$ cat src/rtl/ps2_kbd_rx.sv
// PS/2 keyboard receiver: synchronize and deglitch the PS/2 pair, deframe 11-bit frames into a byte FIFO behind a 2-register bus port.
// Optional inactivity timeout between clock edges is compiled in with `define PS2_RX_TIMEOUT_EN.
module ps2_kbd_rx #(
  parameter int FIFO_DEPTH     = 8,
  parameter int FILTER_LEN     = 4,
  parameter int TIMEOUT_CYCLES = 20000
) (
  input  logic       clk,
  input  logic       reset,
  input  logic       in_clk,
  input  logic       in_data,
  input  logic       addr,
  input  logic       rd,
  input  logic       wr,
  input  logic [7:0] data_in,
  output logic [7:0] data_out,
  output logic       kb_int
);
  localparam int AW = $clog2(FIFO_DEPTH);
  localparam int CW = AW + 1;
  localparam int FW = $clog2(FILTER_LEN + 1);

  typedef enum logic [1:0] {IDLE, DATA, PARITY, STOP} state_t;

  logic [1:0]    sclk_q, sclk_d, sdat_q, sdat_d;
  logic [FW-1:0] fccnt_q, fccnt_d, fdcnt_q, fdcnt_d;
  logic          fclk_q, fclk_d, fdat_q, fdat_d, fclk_prev_q, fclk_prev_d;
  logic          fall;

  state_t        state_q, state_d;
  logic [2:0]    bcnt_q, bcnt_d;
  logic [7:0]    shreg_q, shreg_d;
  logic          par_q, par_d;
  logic          push_req_q, push_req_d;
  logic [7:0]    push_byte_q, push_byte_d;
  logic          set_perr, set_ferr, tmo_hit;

  logic [7:0]    mem_q [FIFO_DEPTH];
  logic [7:0]    mem_d [FIFO_DEPTH];
  logic [AW-1:0] wptr_q, wptr_d, rptr_q, rptr_d;
  logic [CW-1:0] cnt_q, cnt_d;
  logic          perr_q, perr_d, ferr_q, ferr_d, ovf_q, ovf_d;
  logic          int_en_q, int_en_d, kb_int_q, kb_int_d;
  logic          do_flush, do_pop, do_push, do_clr, not_empty, full;

  // Synchronizers, then a filter that flips only after FILTER_LEN consecutive disagreeing samples.
  always_comb begin
    sclk_d      = {sclk_q[0], in_clk};
    sdat_d      = {sdat_q[0], in_data};
    fclk_d      = fclk_q;
    fdat_d      = fdat_q;
    fccnt_d     = '0;
    fdcnt_d     = '0;
    fclk_prev_d = fclk_q;
    if (sclk_q[1] != fclk_q) begin
      if (fccnt_q == FW'(FILTER_LEN - 1)) fclk_d = sclk_q[1];
      else fccnt_d = fccnt_q + 1'b1;
    end
    if (sdat_q[1] != fdat_q) begin
      if (fdcnt_q == FW'(FILTER_LEN - 1)) fdat_d = sdat_q[1];
      else fdcnt_d = fdcnt_q + 1'b1;
    end
  end

  assign fall = fclk_prev_q & ~fclk_q;

`ifdef PS2_RX_TIMEOUT_EN
  localparam int TW = $clog2(TIMEOUT_CYCLES + 1);
  logic [TW-1:0] tmo_q, tmo_d;

  always_comb begin
    tmo_d   = tmo_q;
    tmo_hit = 1'b0;
    if (state_q == IDLE || fall) tmo_d = '0;
    else if (tmo_q == TW'(TIMEOUT_CYCLES)) begin
      tmo_hit = 1'b1;
      tmo_d   = '0;
    end else tmo_d = tmo_q + 1'b1;
  end

  always_ff @(posedge clk or negedge reset) begin
    if (!reset) tmo_q <= '0;
    else        tmo_q <= tmo_d;
  end
`else
  assign tmo_hit = 1'b0;
`endif

  // Frame deframer; a good frame is queued for the FIFO on the following cycle.
  always_comb begin
    state_d     = state_q;
    bcnt_d      = bcnt_q;
    shreg_d     = shreg_q;
    par_d       = par_q;
    push_req_d  = 1'b0;
    push_byte_d = push_byte_q;
    set_perr    = 1'b0;
    set_ferr    = 1'b0;
    if (tmo_hit) begin
      state_d  = IDLE;
      set_ferr = 1'b1;
    end else if (fall) begin
      case (state_q)
        IDLE: if (!fdat_q) begin
          state_d = DATA;
          bcnt_d  = '0;
        end
        DATA: begin
          shreg_d = {fdat_q, shreg_q[7:1]};
          if (bcnt_q == 3'd7) state_d = PARITY;
          else bcnt_d = bcnt_q + 1'b1;
        end
        PARITY: begin
          par_d   = fdat_q;
          state_d = STOP;
        end
        default: begin
          state_d = IDLE;
          if (!(^{shreg_q, par_q})) set_perr = 1'b1;
          else if (!fdat_q) set_ferr = 1'b1;
          else begin
            push_req_d  = 1'b1;
            push_byte_d = shreg_q;
          end
        end
      endcase
    end
  end

  assign not_empty = (cnt_q != '0);
  assign full      = (cnt_q == CW'(FIFO_DEPTH));

  // Flush beats both a coinciding pop and a coinciding push.
  always_comb begin
    do_flush = wr & addr & data_in[2];
    do_clr   = wr & addr & data_in[1];
    do_pop   = rd & ~addr & not_empty & ~do_flush;
    do_push  = push_req_q & ~do_flush & (~full | do_pop);
    mem_d    = mem_q;
    wptr_d   = wptr_q;
    rptr_d   = rptr_q;
    cnt_d    = cnt_q;
    if (do_flush) begin
      wptr_d = '0;
      rptr_d = '0;
      cnt_d  = '0;
    end else begin
      if (do_push) begin
        mem_d[wptr_q] = push_byte_q;
        wptr_d        = wptr_q + 1'b1;
      end
      if (do_pop) rptr_d = rptr_q + 1'b1;
      cnt_d = cnt_q + CW'(do_push) - CW'(do_pop);
    end
    perr_d   = (do_clr ? 1'b0 : perr_q) | set_perr;
    ferr_d   = (do_clr ? 1'b0 : ferr_q) | set_ferr;
    ovf_d    = (do_clr ? 1'b0 : ovf_q) | (push_req_q & ~do_flush & full & ~do_pop);
    int_en_d = (wr & addr) ? data_in[0] : int_en_q;
    kb_int_d = int_en_q & not_empty;
  end

  always_comb begin
    if (addr)           data_out = {not_empty, full, ovf_q, ferr_q, perr_q, int_en_q, 2'b00};
    else if (not_empty) data_out = mem_q[rptr_q];
    else                data_out = 8'h00;
  end

  assign kb_int = kb_int_q;

  always_ff @(posedge clk or negedge reset) begin
    if (!reset) begin
      sclk_q      <= 2'b11;
      sdat_q      <= 2'b11;
      fccnt_q     <= '0;
      fdcnt_q     <= '0;
      fclk_q      <= 1'b1;
      fdat_q      <= 1'b1;
      fclk_prev_q <= 1'b1;
      state_q     <= IDLE;
      bcnt_q      <= '0;
      shreg_q     <= '0;
      par_q       <= 1'b0;
      push_req_q  <= 1'b0;
      push_byte_q <= '0;
      for (int i = 0; i < FIFO_DEPTH; i++) mem_q[i] <= '0;
      wptr_q      <= '0;
      rptr_q      <= '0;
      cnt_q       <= '0;
      perr_q      <= 1'b0;
      ferr_q      <= 1'b0;
      ovf_q       <= 1'b0;
      int_en_q    <= 1'b0;
      kb_int_q    <= 1'b0;
    end else begin
      sclk_q      <= sclk_d;
      sdat_q      <= sdat_d;
      fccnt_q     <= fccnt_d;
      fdcnt_q     <= fdcnt_d;
      fclk_q      <= fclk_d;
      fdat_q      <= fdat_d;
      fclk_prev_q <= fclk_prev_d;
      state_q     <= state_d;
      bcnt_q      <= bcnt_d;
      shreg_q     <= shreg_d;
      par_q       <= par_d;
      push_req_q  <= push_req_d;
      push_byte_q <= push_byte_d;
      mem_q       <= mem_d;
      wptr_q      <= wptr_d;
      rptr_q      <= rptr_d;
      cnt_q       <= cnt_d;
      perr_q      <= perr_d;
      ferr_q      <= ferr_d;
      ovf_q       <= ovf_d;
      int_en_q    <= int_en_d;
      kb_int_q    <= kb_int_d;
    end
  end
endmodule

$ cat config.mk
export PLATFORM = asap7
export DESIGN_NAME = ps2_kbd_rx
export DESIGN_NICKNAME = d
export VERILOG_FILES = /design/src/rtl/ps2_kbd_rx.sv
export SDC_FILE = /design/constraint.sdc
export NUM_CORES = 1
export LEC_CHECK = 0
export BUFFER_PORTS_ARGS = -buffer_cell BUFx2_ASAP7_75t_R
export CAP_MARGIN = 20
export CORE_MARGIN = 1
export CORE_UTILIZATION = 35
export CORNER = TC
export DETAILED_ROUTE_END_ITERATION = 10
export HOLD_SLACK_MARGIN = 3.0
export PLACE_DENSITY = 0.5
export SETUP_SLACK_MARGIN = 40.0
export SYNTH_ARGS = -nofsm -noshare
export SYNTH_HDL_FRONTEND = slang
export SYNTH_SLANG_ARGS = --single-unit
$ cat constraint.sdc
# times in ps, capacitances in fF
create_clock -name clk -period 472 [get_ports clk]
set_input_delay 47.2 -clock clk [delete_from_list [all_inputs] [get_ports clk]]
set_output_delay 47.2 -clock clk [all_outputs]
set_load 0.5 [all_outputs]
==> results.cfg, run 1 <==
[run_status]
status = finished clean

[global_route]
grt_first_pass_wirelength_mm = 2.679
grtUsageTotal_pct = 6.667
grt_pass1_vias = 5144
overflow = 0
grt_max_degree = 68

[detailed_routing]
routed_wl_mm = 1.701
wl_m3_um = 853
drc_errors = 0
initialDrtViolationCount = 98
wl_m2_um = 698
viasPerCell = 6.586
ant_nets = 0
top_layer_used = M5
wl_m4_um = 124
drtPass1Iterations = 3
wl_per_cell_um = 2.015
num_vias = 5559

[clocking]
tritoncts = done
clk_latency_ps = 84
clk_pin_slew_ps = 15
clockRootBuffer = BUFx4
htreeDepth = 4
post_cts_resized = 0
clock_path_buffers = 2
numCtsBuffers = 17
cts_sinks = 115

[die]
start_util_pct = 35.57
core_um2 = 247.8
die_h_um = 17.87
die-area_um2 = 319.2
rows = 58
io_pins = 24
fp.dieW_um = 17.87

[worst_setup_path]
path_class = register to output port
cp-start-kind = register
r2r_slack_ps = 102
cp_data_arrival_time_ps = 378
worstPathRequired_ps = 425
end_kind = output port
path_max_fanout = 67

[timing]
post-route-period-util_pct = 90.11
setup_tns_ps = 0
hold_viol_final = 0
setup_violations = 0
rsz0062_at_grt = false
whs_ps = 9.768
max_slew_margin_pct = 50.43
fmax_mhz = 2351
fin_skew_ps = 5.793
drv_slew = 0
worst_pin_slew_ps = 158.6
post-route-min-period_ps = 425.3

[logic_synthesis]
async_flop_share_pct = 100.0
seq_area_frac_synth_pct = 49.47
yosysTopAreaCellShare_pct = 49.47
yosysWarnings = 1
syn-cell-area_um2 = 88.12
ys_ff_latch = 115
synth_flop_cell = DFFASRHQNx1
synth_cell_types = 33
yosysTopAreaCell = DFFASRHQNx1
syn-instance-count = 587
syn_avg_cell_area_um2 = 0.1501
netlist_top_cells_area = DFFASRHQNx1 49%, NAND2x1 7.2%, AOI21x1 6.8%, OA211x2 4.6%, OA21x2 4.5%

[layout]
nFillCells = 1240
num_antenna_cells = 0
final_cell_mix = 115 x DFFASRHQNx1, 115 x TIEHIx1, 73 x NAND2x1
layout-drive-gt1-share_pct = 28.71
fin_area_um2 = 100.4
nNetsFinal = 731
area_growth_pct = 13.96
final_core_util_pct = 40.53

[pwr]
power_density_nw_per_um2 = 12160
p_comb_share_pct = 39.0
pwr-share-clk_pct = 26.0
p_leak_nw = 73.30
p_switching_uw = 473.9
sw_frac_of_total_pct = 38.81
irDropWorstVdd_mv = 4.103
intPower_uw = 747.3
pwr-share-seq_pct = 35.0
total_power_mw = 1.221

[place]
gp_congestion = 0.5437
portBuffers = 18
hpwl_mm = 1.163
place_area_um2 = 94.30

[flow_run]
cap_violations = 0

[min_path]
hold_class = input port to register
final cells by class:
type | count | area (um2) | share of cell area (%)
flip-flops and latches | 115 | 43.59 | 43.41
multi-input cells | 365 | 37.57 | 37.41
tie cells | 115 | 5.030 | 5.009
clock buffers | 19 | 3.747 | 3.731
well taps | 116 | 3.383 | 3.368
inverters | 65 | 2.843 | 2.831
repair buffers | 36 | 2.829 | 2.816
clock inverters | 13 | 1.429 | 1.423
repair_timing:
item | CTS | global route
setup buffers | 0 | 0
hold endpoints to repair | 35 | 0
hold buffers | 13 | 0
cells in the mapped netlist, types with 2 or more instances:
library cell  instances
XNOR2x2              11
DFFASRHQNx1         115
AO32x1                6
OA21x2               39
BUFx12f               3
BUFx3                 4
BUFx2                27
OAI21x1               4
INVx1                65
BUFx6f                5
OR2x2                 4
NAND2x1              73
AOI21x1              51
AND4x1               16
AO21x1                7
AND3x1               21
OA211x2              35
AND2x2               43
XOR2x2                5
NOR2x1               11
BUFx5                 2
OR3x1                29
power groups by stage:
stage	sequential [mW]	clock, mW	combinational [mW]
after floorplan	0.385	0	0.474
after global placement	0.433	0	0.475
after detailed placement	0.435	0	0.477
after CTS	0.429	0.321	0.481
after global routing	0.435	0.331	0.502
final	0.427	0.317	0.476
worst max-delay path: stages, from the launching register on:
cell and delay, ps:
DFFASRHQNx1 58, BUFx6f 43, NAND2x1 16, OA211x2 39, OR3x1 34, AO21x1 23, OA211x2 36, BUFx2 20
per-stage QoR:
step | worst slack [ps] | cells
5_1_grt | 40.76 | 844
3_3_place_gp | 106.1 | 799
2_1_floorplan | 117.3 | 701
6_report | 46.68 | 844
4_1_cts | 49.93 | 844
3_5_place_dp | 103.8 | 799
final timing paths:
check                           start           to  cells after the start
min in group asynchronous       reset    mem_q[23]                      3
max reg2reg                  cnt_q[1]     cnt_q[2]                      9
min                        data_in[2]    rptr_q[0]                      3
max in group asynchronous       reset   shreg_q[3]                      4
min reg2reg                 sclk_q[0]    sclk_q[1]                      1
max                         rptr_q[0]  data_out[6]                      7
flip-flops by register name, summed over array words and instances (netlist names), 2 cells and up:
| signal | count |
|---|---|
| sclk_q | 2 |
| push_byte_q | 8 |
| mem_q | 64 |
| bcnt_q | 3 |
| fdcnt_q | 3 |
| wptr_q | 3 |
| cnt_q | 4 |
| state_q | 2 |
| fccnt_q | 3 |
| sdat_q | 2 |
| shreg_q | 8 |
| rptr_q | 3 |
kinds of logic after synthesis:
logic type                 synth area share [%]
xor gates and xnor gates                  3.111
and+or+nand+nor                           21.01
AOI/OAI and AO/OA                         18.28
buffers and inverters                     7.842
other                                   0.04964
adders and majority gates                0.2316
DFF                                       49.47
metal layers:
metal,track usage (%),vias up
M3,13.21,211
M2,15.95,3235
M4,2.155,30
M7,0,-
M1,-,2083
M6,0,0
M5,1.435,0
Power figures use the tool's default switching activity.
==> run 2: changes to the inputs <==
- ABC_AREA: default -> 1
- CORE_UTILIZATION: 35 -> 40
- PLACE_DENSITY: 0.5 -> 0.56
==> run 2 against run 1 <==
  * Synthesized area grew 3.4%
  * Combinational power shrank 8.8%
  * Register-to-register slack lost 33 ps
  * Wire length up 16%
  * Power is 10% lower
  * Worst hold slack got worse by 4.2 ps
  * Count of clock-buffer cells in the layout fell by 1
  * Maximum frequency is 2.4% higher
  * Largest power group unchanged
  * First-iteration DRC count is 20% higher
  * Highest routed layer unchanged
  * Utilization increased by 6.3 points
==> results.cfg, run 2 <==
[clocking]
clk_latency_ps = 85
clk_pin_slew_ps = 15
cts_sinks = 115
clock_path_buffers = 2
htreeDepth = 4
clockRootBuffer = BUFx4
numCtsBuffers = 17
postCtsSetupBuffers = 0
tritoncts = done

[layout]
largest_reg_flops = 64
reg.largest.list = mem_q (64), push_byte_q (8), shreg_q (8)
top_register = mem_q
num_antenna_cells = 0
layout-drive-gt1-share_pct = 18.43
layout.cells.non_filler = 902
final_core_util_pct = 46.80
nNetsFinal = 795
fin_area_um2 = 104.7
final_cell_mix = 115 x DFFASRHQNx1, 115 x TIEHIx1, 113 x AO21x1
area_growth_pct = 14.88

[timing]
worst_slack_ps = 56.47
worst_pin_slew_ps = 172.7
fmax_mhz = 2407
fin_skew_ps = 6.243
rsz0062_at_grt = false
whs_ps = 5.587
setup_tns_ps = 0
max_slew_margin_pct = 46.02
hold_viol_final = 0
post-route-period-util_pct = 88.04
drv_slew = 0
post-route-min-period_ps = 415.5
setup_violations = 0

[global_route]
grtUsageTotal_pct = 8.576
grt_pass1_vias = 5726
use_m4_pct = 2.238
grt_first_pass_wirelength_mm = 3.078
grt_max_degree = 44
grt_busiest_layer = M2
m2_usage_pct = 19.95
overflow = 0
m3_usage_pct = 18.18

[detailed_routing]
wl_m4_um = 161
drtPass1Iterations = 4
initialDrtViolationCount = 118
routed_wl_mm = 1.977
ant_nets = 0
wl_m2_um = 753
wl_m3_mm = 1.040
drc_errors = 0
wl_per_cell_um = 2.192
viasPerCell = 7.050
num_vias = 6359

[logic_synthesis]
ys_ff_latch = 115
async_flop_share_pct = 100.0
yosysWarnings = 1
syn-instance-count = 639
synth_top_cells_by_count = 115 x DFFASRHQNx1, 113 x AO21x1, 89 x NAND2x1, 57 x INVx1, 40 x OR3x1
yosysTopAreaCellShare_pct = 47.82
syn_avg_cell_area_um2 = 0.1427
netlist_top_cells_area = DFFASRHQNx1 48%, AO21x1 11%, NAND2x1 8.5%, OR3x1 3.8%, NOR2x1 3.3%
seq_area_frac_synth_pct = 47.82
yosysTopAreaCell = DFFASRHQNx1
synth_most_common_cell = DFFASRHQNx1
synth_flop_cell = DFFASRHQNx1
syn-cell-area_um2 = 91.15
synth_cell_types = 31

[pwr]
sw_frac_of_total_pct = 38.09
p_switching_uw = 416.8
total_power_mw = 1.094
pwr-share-seq_pct = 32.6
power_density_nw_per_um2 = 10450
p_leak_nw = 75.82
irDropWorstVdd_mv = 3.006
pwr-share-clk_pct = 27.8
intPower_uw = 677.3
p_comb_share_pct = 39.6

[place]
dp_worst_setup_slack_ps = 81.15
place_area_um2 = 98.98
gp_congestion = 0.5621
placed_cells = 858
portBuffers = 18
hpwl_mm = 1.334

[die]
core_um2 = 223.7
fp.dieW_um = 17.10
io_pins = 24
die-area_um2 = 292.2
die_h_um = 17.10
start_util_pct = 40.74
rows = 55

[worst_setup_path]
end_kind = output port
cp-start-kind = register
path_max_fanout = 17
r2r_slack_ps = 69
r2r-start = cnt_q[2]
worstPathRequired_ps = 425
cp_data_arrival_time_ps = 368
crit_path_start = rptr_q[0]
path_class = register to output port

[min_path]
hold_class = input port to register
hp-start = rd

[flow_run]
cap_violations = 0

[run_status]
status = finished clean
## run 2: cell types whose count changed in the layout (fill, tap and decap cells not counted), moves of 10 or more
cell     before  now
NOR2x1       11   34
OA211x2      35   10
NAND2x1      73   89
OR4x1         1   24
OR3x1        29   40
AND2x2       43   10
AND4x1       16    1
OA21x2       39   29
INVx1        65   54
AOI21x1      51   10
AO21x1        7  113
## run 2: final timing paths
check | end | depth (start not counted)
min in group asynchronous | mem_q[56] | 3
hold reg to reg | sdat_q[1] | 1
setup / recovery | data_out[1] | 8
hold / removal | ovf_q | 4
max in group asynchronous | mem_q[45] | 4
setup reg to reg | mem_q[9] | 8
## run 2: critical path: stages, from the launching register on
cell	delay [ps]
DFFASRHQNx1	68
BUFx4f	36
INVx1	21
NOR2x1	16
INVx2	27
OA21x2	32
OA211x2	41
AOI211x1	16
BUFx2	23
## run 2: final cells by class
cell class                 count  area [um2]
clock buffer                  18       3.441
timing repair buffer          39       3.047
sequential                   115       43.59
clock inverter                14       1.312
multi-input combinational    431       42.37
fill                        1152       119.0
inverter                      60       2.712
tie                          115       5.030
tap                          110       3.208
## run 2: cell families after synthesis
family,count (synthesis),share of synthesized area (%)
flops,115,47.82
xor+xnor,13,2.287
other cells,1,0.04798
buf+inv,92,5.646
simple gates,229,23.58
compound gates,188,20.39
fa+ha+maj,1,0.2239
## run 2: power by group through the flow
| stage | combinational [mW] | clock [mW] | sequential [mW] |
|---|---|---|---|
| 6_report | 0.434 | 0.304 | 0.356 |
| 5_1_grt | 0.455 | 0.319 | 0.360 |
| 4_1_cts | 0.435 | 0.309 | 0.357 |
| 3_5_place_dp | 0.431 | 0 | 0.362 |
| 3_3_place_gp | 0.426 | 0 | 0.361 |
| 2_1_floorplan | 0.383 | 0 | 0.345 |
## run 2: metal layers
layer / part of all wire [%] / up-vias
M1: - / 2326
M2: 38 / 3655
M3: 53 / 348
M4: 8.1 / 30
M5: 1.1 / 0
M6: 0 / 0
M7: 0 / -
## run 2: repair_timing
action,4_1_cts,5_1_grt
setup endpoints to repair,8,8
hold endpoints to repair,43,0
hold buffers,12,0
resized for setup,2,3
gates cloned,0,0
==> run 3: changes to the inputs <==
- CORE_ASPECT_RATIO: default -> 1.25
- HOLD_SLACK_MARGIN: 3.0 -> 8.0
==> run 3 against run 2 <==
  * Wire length increased by 4.2%
  * Sequential power is essentially flat
  * Critical endpoint unchanged
  * First-iteration DRC count grew 45%
  * Critical path type unchanged
==> results.cfg, run 3 (synthesized netlist as in run 2, its figures left out) <==
[worst_setup_path]
critical_path_buf_inv_count = 4
worstPathRequired_ps = 425
critPathMaxStageDelay_ps = 65
end_kind = output port
cp_data_arrival_time_ps = 366
cp_slowest_cell = DFFASRHQNx1
cp-start-kind = register
path_class = register to output port
cp_top_family = buffers and inverters
path_max_fanout = 20
crit_chain = BUFx4f > INVx1 > BUFx3 > AO21x1 > OA211x2 > AOI211x1 > BUFx2

[clocking]
htreeDepth = 4
clk_pin_slew_ps = 14
cts_sinks = 115
tritoncts = done
numCtsBuffers = 17
clk_latency_ps = 83
clock_path_buffers = 2
clockRootBuffer = BUFx4

[flow_run]
cap_violations = 0

[detailed_routing]
drtPass1Iterations = 4
wl_per_cell_um = 2.255
drc_errors = 0
ant_nets = 0
routed_wl_mm = 2.061
wl_m2_um = 752
top_layer_used = M5
initialDrtViolationCount = 171
num_vias = 6346
wl_m3_mm = 1.133
wl_m4_um = 135
viasPerCell = 6.943

[die]
io_pins = 24
core_um2 = 225.1
start_util_pct = 40.50
fp.dieW_um = 15.50
die-area_um2 = 292.6
rows = 62
die_h_um = 18.88

[global_route]
grtUsageTotal_pct = 8.692
grt_max_degree = 57
overflow = 0
grt_first_pass_wirelength_mm = 3.194
grt_pass1_vias = 5861

[pwr]
irDropWorstVdd_mv = 3.860
total_power_mw = 1.124
p_leak_nw = 76.64
power_density_nw_per_um2 = 10640

[timing]
rsz0062_at_grt = false
setup_violations = 0
post-route-period-util_pct = 87.61
worst_pin_slew_ps = 216.3
hold_viol_final = 0
post-route-min-period_ps = 413.5
max_slew_margin_pct = 32.40
fmax_mhz = 2418
whs_ps = 12.40
fin_skew_ps = 4.718
drv_slew = 0
setup_tns_ps = 0

[layout]
multiInputGateArea_um2 = 42.37
largest_reg_flops = 64
num_antenna_cells = 0
final_cell_mix = 115 x DFFASRHQNx1, 115 x TIEHIx1, 113 x AO21x1
layout.cells.non_filler = 914
ff_latch_area_um2 = 43.59
nFillCells = 1190
area_growth_pct = 15.82
layout-drive-gt1-share_pct = 18.23
top_register = mem_q
fin_area_um2 = 105.6
nNetsFinal = 796
reg.largest.list = mem_q (64), push_byte_q (8), shreg_q (8)

[place]
hpwl_mm = 1.370
portBuffers = 18
gp_congestion = 0.5393
placed_cells = 872
place_area_um2 = 99.39

[run_status]
status = finished clean

[min_path]
hold_class = input port to register
==> run 3: cell count changes in the layout (fill, tap and decap cells not counted), sizes merged <==
cell	previous run	this run
INV	74	62
BUF	57	67
==> run 3: final timing paths <==
check / start / endpoint / slack [ps] / depth (start not counted)
worst min register to register: sclk_q[0] / sclk_q[1] / 47 / 1
worst max register to register: cnt_q[2] / mem_q[12] / 100 / 8
max in group asynchronous: reset / wptr_q[2] / 317 / 4
worst min-delay path: wr / int_en_q / 12 / 3
min in group asynchronous: reset / mem_q[32] / 18 / 3
worst max-delay path: rptr_q[0] / data_out[1] / 58 / 7
==> run 3: layout make-up <==
cell class | count | share of cell area (%)
clock inverter | 2 | 0.1381
multi-input combinational | 431 | 40.13
inverter | 60 | 2.583
tie | 115 | 4.765
tap | 124 | 3.425
timing repair buffer | 40 | 2.928
clock buffer | 27 | 4.737
sequential | 115 | 41.29
==> run 3: per-layer routing <==
metal / GRT usage, % / vias to the layer above
M5: 2.085 / 0
M4: 1.937 / 31
M2: 19.03 / 3657
M7: 0 / -
M1: - / 2325
M6: 0 / 0
M3: 19.04 / 333
==> run 3: timing repair <==
action,CTS,global route
hold endpoints to repair,56,1
setup endpoints to repair,8,8
pin swaps,0,0
hold buffers,12,1
gates resized for setup,2,3
setup buffers,0,0
==> run 3: per-stage QoR <==
stage	setup slack, ps	util (%)
2_1_floorplan	159.8	-
3_5_place_dp	105.3	44.16
6_report	58.47	46.90
3_3_place_gp	110.8	44.16
4_1_cts	34.48	46.85
5_1_grt	42.47	46.90
==> run 3: report_power, final <==
| part | internal, mW | switching (mW) |
|---|---|---|
| registers | 0.304 | 0.0522 |
| logic | 0.208 | 0.229 |
| clock network | 0.215 | 0.115 |
==> run 3: tightest hold or removal path, delay by kind of cell <==
kind                   cells  cell delay (ps)
buffers and inverters      1               17
AO/OA/AOI/OAI              1               22
AND/OR/NAND/NOR            1               23
